`src/rtl/div_pkg.sv`:
```
`default_nettype none
// ============================================================================
//  Module   : div_pkg
//  Purpose  : Shared constants for the sequential restoring divider:
//             state encoding, default operand widths, divide-by-zero quotient.
//  Revision : 1.0  initial release
// ============================================================================
package div_pkg;

    // Controller state encoding (one bit is enough for IDLE/RUN)
    localparam logic ST_IDLE = 1'b0;
    localparam logic ST_RUN  = 1'b1;

    // Default operand widths
    localparam int DIV_DW = 8;
    localparam int DIV_VW = 4;

    // Quotient reported on divide-by-zero at the default width (all ones)
    localparam logic [DIV_DW-1:0] DIV_DBZ_Q = '1;

endpackage : div_pkg
`default_nettype wire

```
`src/rtl/div_step.sv`:
```
`default_nettype none
// ============================================================================
//  Module   : div_step
//  Purpose  : One combinational restoring-division step. Shifts the next
//             dividend bit into the partial remainder, compares against the
//             divisor and conditionally subtracts, yielding one quotient bit.
//  Revision : 1.0  initial release
// ============================================================================
module div_step #(
    parameter int VW = 4
) (
    input  logic [VW-1:0] i_r,      // partial remainder, always < divisor
    input  logic          i_q_msb,  // next dividend bit shifted in
    input  logic [VW-1:0] i_d,      // divisor
    output logic [VW-1:0] o_r,      // next partial remainder, < divisor
    output logic          o_q_bit   // quotient bit for this step
);

    logic [VW:0] w_shift;
    logic        w_ge;

    // Shift, compare in VW+1 bits, and restore (skip the subtract) when short.
    // The difference is always below the divisor, so its low VW bits are exact.
    always_comb begin
        w_shift = {i_r, i_q_msb};
        w_ge    = (w_shift >= {1'b0, i_d});
        o_q_bit = w_ge;
        o_r     = w_ge ? (w_shift[VW-1:0] - i_d) : w_shift[VW-1:0];
    end

endmodule : div_step
`default_nettype wire

```
`src/rtl/div_8x4_seq.sv`:
```
`default_nettype none
// ============================================================================
//  Module   : div_8x4_seq
//  Purpose  : Sequential restoring divider, DW-bit dividend by VW-bit divisor,
//             one quotient bit per clock, start/busy/done handshake with a
//             single-cycle divide-by-zero shortcut. Requires VW <= DW.
//  Revision : 1.0  initial release
// ============================================================================
module div_8x4_seq
    import div_pkg::*;
#(
    parameter int DW = DIV_DW,
    parameter int VW = DIV_VW
) (
    input  logic          clk,
    input  logic          rst_n,
    input  logic          start,
    input  logic [DW-1:0] dividend,
    input  logic [VW-1:0] divisor,
    output logic [DW-1:0] quotient,
    output logic [VW-1:0] remainder,
    output logic          busy,
    output logic          done,
    output logic          dbz
);

    localparam int CW = $clog2(DW + 1);

    logic          r_state;
    logic [DW-1:0] r_q;      // dividend shifting out / quotient shifting in
    logic [VW-1:0] r_d;      // latched divisor
    logic [VW-1:0] r_r;      // partial remainder; its extra top bit is always
                             // zero between steps, so only VW bits are kept
    logic [CW-1:0] r_cnt;    // steps still to perform

    logic [VW-1:0] w_r_next;
    logic          w_q_bit;

    div_step #(
        .VW (VW)
    ) u_step (
        .i_r     (r_r),
        .i_q_msb (r_q[DW-1]),
        .i_d     (r_d),
        .o_r     (w_r_next),
        .o_q_bit (w_q_bit)
    );

    // Controller: accept operands in IDLE, iterate DW steps in RUN, publish results
    always_ff @(posedge clk) begin
        if (!rst_n) begin
            r_state   <= ST_IDLE;
            r_q       <= '0;
            r_d       <= '0;
            r_r       <= '0;
            r_cnt     <= '0;
            quotient  <= '0;
            remainder <= '0;
            busy      <= 1'b0;
            done      <= 1'b0;
            dbz       <= 1'b0;
        end else begin
            done <= 1'b0;
            case (r_state)
                ST_IDLE: begin
                    if (start) begin
                        if (divisor != '0) begin
                            r_q     <= dividend;
                            r_d     <= divisor;
                            r_r     <= '0;
                            r_cnt   <= CW'(DW);
                            busy    <= 1'b1;
                            dbz     <= 1'b0;
                            r_state <= ST_RUN;
                        end else begin
                            // Divide-by-zero resolves immediately without iterating
                            quotient  <= {DW{1'b1}};
                            remainder <= dividend[VW-1:0];
                            dbz       <= 1'b1;
                            done      <= 1'b1;
                        end
                    end
                end
                ST_RUN: begin
                    r_q   <= {r_q[DW-2:0], w_q_bit};
                    r_r   <= w_r_next;
                    r_cnt <= r_cnt - CW'(1);
                    if (r_cnt == CW'(1)) begin
                        quotient  <= {r_q[DW-2:0], w_q_bit};
                        remainder <= w_r_next;
                        done      <= 1'b1;
                        busy      <= 1'b0;
                        r_state   <= ST_IDLE;
                    end
                end
                default: r_state <= ST_IDLE;
            endcase
        end
    end

endmodule : div_8x4_seq
`default_nettype wire

```
`config.mk`:
```
export PLATFORM = asap7
export DESIGN_NAME = div_8x4_seq
export DESIGN_NICKNAME = d
export VERILOG_FILES = /design/src/rtl/div_pkg.sv /design/src/rtl/div_step.sv /design/src/rtl/div_8x4_seq.sv
export SDC_FILE = /design/constraint.sdc
export NUM_CORES = 1
export LEC_CHECK = 0
export BUFFER_PORTS_ARGS = -buffer_cell BUFx2_ASAP7_75t_R
export CORE_UTILIZATION = 55
export CORNER = BC
export DETAILED_ROUTE_END_ITERATION = 8
export HOLD_SLACK_MARGIN = 8.0
export PLACE_DENSITY = 0.77
export SLEW_MARGIN = 20
export SYNTH_ARGS = -nofsm -noshare
export SYNTH_HDL_FRONTEND = slang
export SYNTH_SLANG_ARGS = --single-unit
```
`constraint.sdc`:
```
# times in ps, capacitances in fF
create_clock -name clk -period 215 [get_ports clk]
set_input_delay 32.25 -clock clk [delete_from_list [all_inputs] [get_ports clk]]
set_output_delay 32.25 -clock clk [all_outputs]
set_load 2 [all_outputs]
```
==> results.txt, run 1 <==
----------------------------------------------------
[Outcome]
  Outcome ... complete, no violations

[GRT]
  Total congestion overflow ... 0
  Vias in the first global route ... 1785
  Pin count of the biggest net entering global routing ... 36
  First-pass GRT wire length ... 800 µm
  Combined global-route utilization of all metal layers ... 7.786%

[Clock network]
  TritonCTS clock tree ... done
  Number of sinks on the clock net ... 36
  Clock transition at the registers of the reported paths ... 25 ps
  Clock Latency Late Sink ... 39 ps
  CTS buffer count ... 5
  Master cell of the clock root buffer ... BUFx2
  Setup fix buffers added after clock tree synthesis ... 0
  Count of H-tree levels built during CTS ... 2
  Maximum buffer depth of the clock tree ... 2

[Floorplanning]
  Horiz. Die Dim ... 9.091 µm
  Area of the core ... 47.39 µm²
  Starting utilization of the core area ... 58.37%
  Vertical die dimension ... 9.091 µm
  Std cell rows ... 25
  Die Outline Area ... 82.65 µm²
  Number of I/O pins ... 30

[STA]
  Period utilization ... 88.03%
  Total of endpoints with negative setup slack in the final report ... 0
  Worst rel slew slack ... 74.30%
  Highest achievable clock rate ... 5284 MHz
  Slew Viols, Final ... 0
  Fin worst setup slack ... 25.73 ps
  Pin slew with the least headroom to its limit ... 82.25 ps
  Setup Skew ... 3.258 ps
  Setup_tns ... 0 ps
  Unrepaired setup endpoints after global routing ... false
  Minimum clock period after layout ... 189.3 ps
  Hold violation total from the final report ... 0

[Yosys]
  Warning count from the yosys run ... 1
  Register bit count reported by yosys ... 36
  Mean post-synth cell area ... 0.1305 µm²
  Number of distinct library cells after synthesis ... 30
  Netlist Area Pre-Place ... 27.66 µm²
  Synthesized Nets ... 228
  Sequential cell area fraction in the yosys report ... 37.95%
  Most used flip-flop cell after synthesis ... DFFHQNx1
  Async set-reset flop share out of synthesis ... 0%
  Synthesized instance count ... 212

[Place]
  Final weighted congestion in routability-driven placement ... 0.5070
  DP HPWL ... 348.1 µm
  Placed Cells ... 284
  DP Worst Slack ... 23.02 ps
  Quantity of I/O buffers inserted on ports ... 29
  Cell Area, Placed ... 30.68 µm²

[Cells and area]
  Area of all placed cells without fillers ... 31.64 µm²
  Leading cell type in the layout, fill and taps excluded ... BUFx2
  Share of post-route cells with drive strength above 1 ... 41.87%
  Post-synthesis to final-layout area growth ... 14.39%
  Commonest cells after routing, fill and taps aside ... BUFx2 (38), DFFHQNx1 (36), INVx1 (33), OA211x2 (24), NAND2x1 (17)
  Final std cells w/o fill ... 296
  Final #Nets ... 261
  Final Util ... 66.77%
  Count of antenna diodes in the layout ... 0

[Min path]
  Worst min-delay path category ... input pin to flip-flop

[Critical path]
  Register-to-Register Path Depth ... 6
  Worst setup path endpoint ... r_r[2]
  Critical path data arrival time ... 221 ps
  Category of the worst setup path capture point ... flip-flop
  Worst setup startpoint ... r_r[0]
  Endpoint of the worst register-to-register path ... r_r[2]
  Kind of critical path ... flip-flop to flip-flop
  Required time at the endpoint of the critical path ... 247 ps
  Largest fanout on the critical path ... 6
  Reg-to-reg critical path startpoint ... r_r[0]
  R2R setup slack ... 26 ps
  Startpoint kind of the worst setup timing path ... flip-flop

[Drt]
  Count of antenna-violating nets left after detailed routing ... 0
  Drt first pass iters ... 3
  Vias ... 1945
  Final Routed Wirelength ... 473 µm
  Mean routed wirelength per cell ... 1.598 µm
  Post-DR vias/cell ... 6.571
  Post-detailed-route DRC marker count ... 0
  Number of design-rule violations left by the first detailed-router iteration ... 58

[Job]
  Max-cap viol count ... 0

[Power]
  Leakage ... 19.34 nW
  Areal power density over the cells ... 17560 nW/µm²
  Largest voltage drop on the vdd net ... 3170 µV

----------------------------------------------------
## worst max-delay path, cell delays in order (launching register included)
cell,delay [ps]
DFFHQNx1,52
INVx1,15
FAx1,21
XOR2x2,30
XNOR2x2,20
OA211x2,22
OA31x2,22
## layer usage
layer  share of wire [%]  track usage, %  wire length, µm
M2                    43           18.74              204
M3                    44           13.77              208
M4                   9.9           3.309               47
M5                   2.5           2.327               12
M6                     0               0                0
M7                     0               0                0
## state kept, by name, indices dropped and copies added, names as in the netlist
| register | count |
|---|---|
| done | 1 |
| quotient | 8 |
| busy | 1 |
| remainder | 4 |
| r_cnt | 4 |
| r_d | 4 |
| dbz | 1 |
| r_r | 4 |
| r_q | 8 |
| r_state | 1 |
## power by group
part | internal, mW | switching (mW)
Combinational | 0.0599 | 0.0627
Clock | 0.0562 | 0.0877
Sequential | 0.275 | 0.0138
Total | 0.391 | 0.164
## worst min-delay path by stage
stage,startpoint,to,slack (ps),cells past startpoint
2_1_floorplan,divisor[0],r_d[0],35,1
3_3_place_gp,r_q[0],r_q[1],41,1
3_5_place_dp,r_q[0],r_q[1],42,1
4_1_cts,divisor[3],r_d[3],16,3
5_1_grt,divisor[1],r_d[1],15,3
6_report,divisor[3],r_d[3],16,3
## cell type report
| type | count | area, µm² |
|---|---|---|
| timing repair buffer | 38 | 2.843 |
| sequential | 36 | 10.50 |
| inverter | 34 | 1.531 |
| clock inverter | 1 | 0.07290 |
| fill | 291 | 15.75 |
| tap | 50 | 1.458 |
| clock buffer | 7 | 0.5978 |
| multi-input combinational | 130 | 14.64 |
## metrics by stage
stage	power (mW)	hold WS, ps
5_1_grt	0.5710	14.87
2_1_floorplan	0.4001	34.87
4_1_cts	0.5574	15.75
3_5_place_dp	0.4197	42.02
6_report	0.5554	16.14
3_3_place_gp	0.4193	40.83
## cell usage after synthesis (2+ instances only)
cell	instances	area share [%]
OAI21x1	2	0.84
NOR3x1	3	1.7
AND4x1	2	0.74
OR3x1	7	2.2
NOR2x1	8	2.5
AO32x1	4	1.7
INVx1	33	5.2
BUFx3	3	0.95
AND2x2	5	1.6
AOI211x1	4	2.5
AND3x1	6	1.9
BUFx2	8	2.1
OR2x2	2	0.63
OA211x2	24	10
OA21x2	13	4.8
NAND2x1	17	5.4
DFFHQNx1	36	38
AO22x1	2	0.95
OA31x2	8	6.3
OR4x1	2	0.74
AO21x1	14	4.4
## timing repair
| item | 4_1_cts | 5_1_grt |
|---|---|---|
| endpoints found under the setup margin | 0 | 0 |
| resized for setup | 0 | 0 |
| hold buffers | 4 | 0 |
| hold endpoints to repair | 4 | 0 |
## cells by family after synthesis
| logic type | count (synthesis) | synth area share, % |
|---|---|---|
| xor+xnor | 2 | 1.160 |
| flops | 36 | 37.95 |
| buf+inv | 46 | 9.120 |
| simple gates | 54 | 18.40 |
| compound gates | 73 | 32.63 |
| fa+ha+maj | 1 | 0.7380 |
Note: power is estimated with default switching activity, not from simulation.
==> inputs of run 2 (changes only) <==
Settings changed: PLACE_DENSITY 0.77 to 0.78.
==> run 2 against run 1 <==
Final area grew 0.78%. Clock power grew 8%. Sequential share of layout area shrank 0.26 points. Core utilization grew 0.52 points. Cell count grew 0.68%. Sequential cell count is the same. Critical path type unchanged. Largest cell class unchanged.
==> results.txt, run 2 (synthesis results as in run 1) <==
----------------------------------------------------
[Power]
  Reported net switching power ... 0.1618 mW
  Clock network power share ... 27.4%
  Switching share of total power ... 28.43%
  Internal portion of total power ... 0.4073 mW
  Total chip power ... 0.5692 mW
  Largest voltage drop on the vdd net ... 3688 µV
  Relative contribution of sequential cells to total power ... 50.6%
  Logic pwr share ... 22.0%
  Areal power density over the cells ... 17850 nW/µm²
  Leakage ... 19.67 nW

[Critical path]
  Kind of critical path ... flip-flop to flip-flop
  Crit-path cells ... INVx1 -> FAx1 -> XOR2x2 -> XNOR2x2 -> OA211x2 -> OA31x2
  Buf/Inv on CP ... 1
  Required time at the endpoint of the critical path ... 246 ps
  Crit-path max cell delay ... 52 ps
  Critical path data arrival time ... 220 ps
  Category of the worst setup path capture point ... flip-flop
  Cell with the largest stage delay on the worst path ... DFFHQNx1
  Startpoint kind of the worst setup timing path ... flip-flop
  Largest fanout on the critical path ... 6
  Kind of cell with the highest combined delay on the critical path ... flip-flops

[Clock network]
  Master cell of the clock root buffer ... BUFx2
  Number of sinks on the clock net ... 36
  Clock transition at the registers of the reported paths ... 23 ps
  TritonCTS clock tree ... done
  Count of H-tree levels built during CTS ... 2
  Maximum buffer depth of the clock tree ... 2
  Setup fix buffers added after clock tree synthesis ... 0
  PostCTS Resize Cnt ... 0
  Hold-fix buffers at CTS ... 4
  Clock Latency Late Sink ... 38 ps
  CTS buffer count ... 5

[GRT]
  First-pass GRT wire length ... 775 µm
  Total congestion overflow ... 0
  Vias in the first global route ... 1777
  Combined global-route utilization of all metal layers ... 7.521%
  Pin count of the biggest net entering global routing ... 36

[Drt]
  Count of antenna-violating nets left after detailed routing ... 0
  Post-detailed-route DRC marker count ... 0
  M3 routed WL ... 208 µm
  Final Routed Wirelength ... 471 µm
  Vias ... 1999
  Post-DR vias/cell ... 6.708
  Wire length on M2 ... 205 µm
  Drt first pass iters ... 3
  Detail Route M4 WL ... 42 µm
  Mean routed wirelength per cell ... 1.581 µm
  Number of design-rule violations left by the first detailed-router iteration ... 44

[STA]
  Period utilization ... 88.22%
  Minimum clock period after layout ... 189.7 ps
  Total of endpoints with negative setup slack in the final report ... 0
  Unrepaired setup endpoints after global routing ... false
  Setup_tns ... 0 ps
  Hold violation total from the final report ... 0
  Slew Viols, Final ... 0
  Setup Skew ... 3.416 ps
  Highest achievable clock rate ... 5272 MHz
  Pin slew with the least headroom to its limit ... 87.36 ps
  Worst rel slew slack ... 72.70%

[Place]
  DP HPWL ... 356.8 µm
  Final weighted congestion in routability-driven placement ... 0.5008
  Quantity of I/O buffers inserted on ports ... 29

[Floorplanning]
  Vertical die dimension ... 9.091 µm
  Die Outline Area ... 82.65 µm²
  Number of I/O pins ... 30
  Std cell rows ... 25
  Starting utilization of the core area ... 58.37%
  Horiz. Die Dim ... 9.091 µm
  Area of the core ... 47.39 µm²

[Outcome]
  Outcome ... complete, no violations

[Min path]
  Worst min-delay path category ... input pin to flip-flop

[Cells and area]
  Largest registers in the final layout ... quotient: 8 flops, r_q: 8 flops
  Commonest cells after routing, fill and taps aside ... BUFx2 (39), DFFHQNx1 (36), INVx1 (33), OA211x2 (24), NAND2x1 (17)
  Count of antenna diodes in the layout ... 0
  Share of post-route cells with drive strength above 1 ... 42.34%
  Post-synthesis to final-layout area growth ... 15.29%
  Final #Nets ... 263
  Leading cell type in the layout, fill and taps excluded ... BUFx2

[Job]
  Max-cap viol count ... 0

----------------------------------------------------
[run 2: worst paths after layout]
kind	from	to	slack (ps)	cells after the start
worst max-delay path	r_r[0]	r_r[2]	25	6
worst min-delay path	divisor[1]	r_d[1]	18	3
worst max register to register	r_r[0]	r_r[2]	25	6
worst min register to register	r_q[2]	r_q[3]	39	1
[run 2: worst reg2reg max path, stage delays in order, from the launching register on]
cell      delay [ps]
DFFHQNx1          52
INVx1             16
FAx1              22
XOR2x2            30
XNOR2x2           20
OA211x2           21
OA31x2            22
[run 2: per-layer routing]
layer	track usage, %	vias to the layer above	part of all wire, %
M1	-	803	-
M2	17.70	1080	44
M3	13.81	100	44
M4	2.792	16	8.9
M5	2.435	0	3.2
M6	0	0	0
M7	0	-	0
[run 2: area by class of cell]
cell class	count	area, µm²
Fill cell	275	15.50
Multi-Input combinational cell	130	14.64
Sequential cell	36	10.50
Timing Repair Buffer	40	3.018
Inverter	34	1.531
Tap cell	50	1.458
Clock buffer	7	0.6707
Clock inverter	1	0.07290
[run 2: power groups by stage]
stage	Clock (mW)	Sequential [mW]	Combinational, mW
after global placement	0	0.298	0.123
after CTS	0.158	0.288	0.125
after global routing	0.164	0.289	0.131
after detailed placement	0	0.298	0.123
final	0.156	0.288	0.125
after floorplan	0	0.298	0.102
[run 2: stage by stage]
stage	setup WS [ps]	util (%)	hold slack, ps	std cells	area [µm²]
6_report	25.32	67.29	17.60	298	31.89
5_1_grt	20.25	67.29	16.16	298	31.89
4_1_cts	24.82	67.29	17.04	298	31.89
3_5_place_dp	22.01	65.11	40.94	286	30.85
3_3_place_gp	25.42	65.11	40.82	286	30.85
2_1_floorplan	29.03	-	34.87	212	27.66
==> inputs of run 3 (changes only) <==
Settings changed: CORE_UTILIZATION 55 to 57, PLACE_DENSITY 0.78 to 0.81, SLEW_MARGIN 20 to not set.
==> run 3 against run 2 <==
Die area down 2.8%. Critical path depth unchanged. Clock power down 13%. Register-to-register slack about the same. Worst setup slack better by 0.76 ps. Critical path type unchanged.
==> results.txt, run 3 (synthesis results as in run 1) <==
----------------------------------------------------
[Drt]
  Post-detailed-route DRC marker count ... 0
  Vias ... 1964
  M3 routed WL ... 217 µm
  Final Routed Wirelength ... 472 µm
  Wire length on M2 ... 189 µm
  Mean routed wirelength per cell ... 1.595 µm
  Count of antenna-violating nets left after detailed routing ... 0
  Number of design-rule violations left by the first detailed-router iteration ... 28
  Post-DR vias/cell ... 6.635
  Drt first pass iters ... 2
  Detail Route M4 WL ... 47 µm

[Clock network]
  Number of sinks on the clock net ... 36
  Master cell of the clock root buffer ... BUFx2
  Count of H-tree levels built during CTS ... 2
  TritonCTS clock tree ... done
  CTS buffer count ... 5
  Setup fix buffers added after clock tree synthesis ... 0
  PostCTS Resize Cnt ... 0
  Maximum buffer depth of the clock tree ... 2
  Clock Latency Late Sink ... 38 ps
  Hold-fix buffers at CTS ... 4
  Clock transition at the registers of the reported paths ... 23 ps

[Job]
  Max-cap viol count ... 0

[GRT]
  Pin count of the biggest net entering global routing ... 36
  Combined global-route utilization of all metal layers ... 7.769%
  Vias in the first global route ... 1757
  Total congestion overflow ... 0
  First-pass GRT wire length ... 774 µm

[STA]
  Total of endpoints with negative setup slack in the final report ... 0
  Slew Viols, Final ... 0
  Setup_tns ... 0 ps
  Minimum clock period after layout ... 188.9 ps
  Highest achievable clock rate ... 5293 MHz
  Hold violation total from the final report ... 0
  Pin slew with the least headroom to its limit ... 83.29 ps
  Setup Skew ... 2.965 ps
  Unrepaired setup endpoints after global routing ... false
  Period utilization ... 87.87%
  Worst rel slew slack ... 73.97%

[Cells and area]
  Count of antenna diodes in the layout ... 0
  Commonest cells after routing, fill and taps aside ... BUFx2 (40), DFFHQNx1 (36), INVx1 (33), OA211x2 (24), NAND2x1 (17)
  Post-synthesis to final-layout area growth ... 14.23%
  Final #Nets ... 261
  Leading cell type in the layout, fill and taps excluded ... BUFx2
  Final std cells w/o fill ... 296
  Largest registers in the final layout ... quotient: 8 flops, r_q: 8 flops
  Share of post-route cells with drive strength above 1 ... 41.87%

[Power]
  Largest voltage drop on the vdd net ... 4068 µV
  Areal power density over the cells ... 17340 nW/µm²
  Leakage ... 19.24 nW

[Critical path]
  Startpoint kind of the worst setup timing path ... flip-flop
  Required time at the endpoint of the critical path ... 246 ps
  Largest fanout on the critical path ... 6
  Critical path data arrival time ... 219 ps
  Register-to-Register Path Depth ... 6
  Category of the worst setup path capture point ... flip-flop
  Kind of critical path ... flip-flop to flip-flop

[Floorplanning]
  Std cell rows ... 25
  Area of the core ... 46.66 µm²
  Starting utilization of the core area ... 59.28%
  Horiz. Die Dim ... 8.965 µm
  Vertical die dimension ... 8.965 µm
  Number of I/O pins ... 30
  Die Outline Area ... 80.37 µm²

[Min path]
  Worst min-delay path category ... input pin to flip-flop
  Worst Hold Depth ... 3

[Place]
  DP HPWL ... 349.5 µm
  Placed Cells ... 284
  Quantity of I/O buffers inserted on ports ... 29
  Final weighted congestion in routability-driven placement ... 0.4916

[Outcome]
  Outcome ... complete, no violations

----------------------------------------------------
-- run 3: metrics by stage --
step	utilization, %	setup slack (ps)	hold WS (ps)	area [µm²]	total power, mW
after floorplan	-	29.03	34.87	27.66	0.4001
after global placement	65.75	25.59	41.51	30.68	0.4193
after detailed placement	65.75	22.51	41.60	30.68	0.4201
after CTS	67.72	26.61	17.55	31.59	0.5490
after global routing	67.72	21.83	16.40	31.59	0.5638
final	67.72	26.08	17.66	31.59	0.5480
-- run 3: area by class of cell --
| type | count | area (µm²) |
|---|---|---|
| Sequential cell | 36 | 10.50 |
| Timing Repair Buffer | 38 | 2.843 |
| Clock buffer | 8 | 0.6269 |
| Inverter | 34 | 1.531 |
| Multi-Input combinational cell | 130 | 14.64 |
| Fill cell | 266 | 15.06 |
| Tap cell | 50 | 1.458 |
-- run 3: path summary, 6_finish.rpt --
kind | startpoint | end | slack, ps
max | r_r[0] | r_r[2] | 26
max reg2reg | r_r[0] | r_r[2] | 26
min reg2reg | r_q[0] | r_q[1] | 41
min | divisor[3] | r_d[3] | 18
-- run 3: metal layers --
metal	vias to the layer above	GRT usage [%]	share of wire [%]
M3	116	14.53	46
M1	799	-	-
M2	1033	17.71	40
M4	16	3.200	10
M5	0	2.527	3.6
M6	0	0	0
M7	-	0	0
-- run 3: critical path, stage by stage, from the launching register on --
cell and delay, ps:
DFFHQNx1 52, INVx1 15, FAx1 21, XOR2x2 30, XNOR2x2 20, OA211x2 21
OA31x2 22
-- run 3: power by group --
group / leakage (nW) / internal [mW] / switching (mW)
registers: 5.86 / 0.275 / 0.0142
logic: 13.0 / 0.0601 / 0.0630
clock network: 0.391 / 0.0543 / 0.0814
total: 19.2 / 0.389 / 0.159
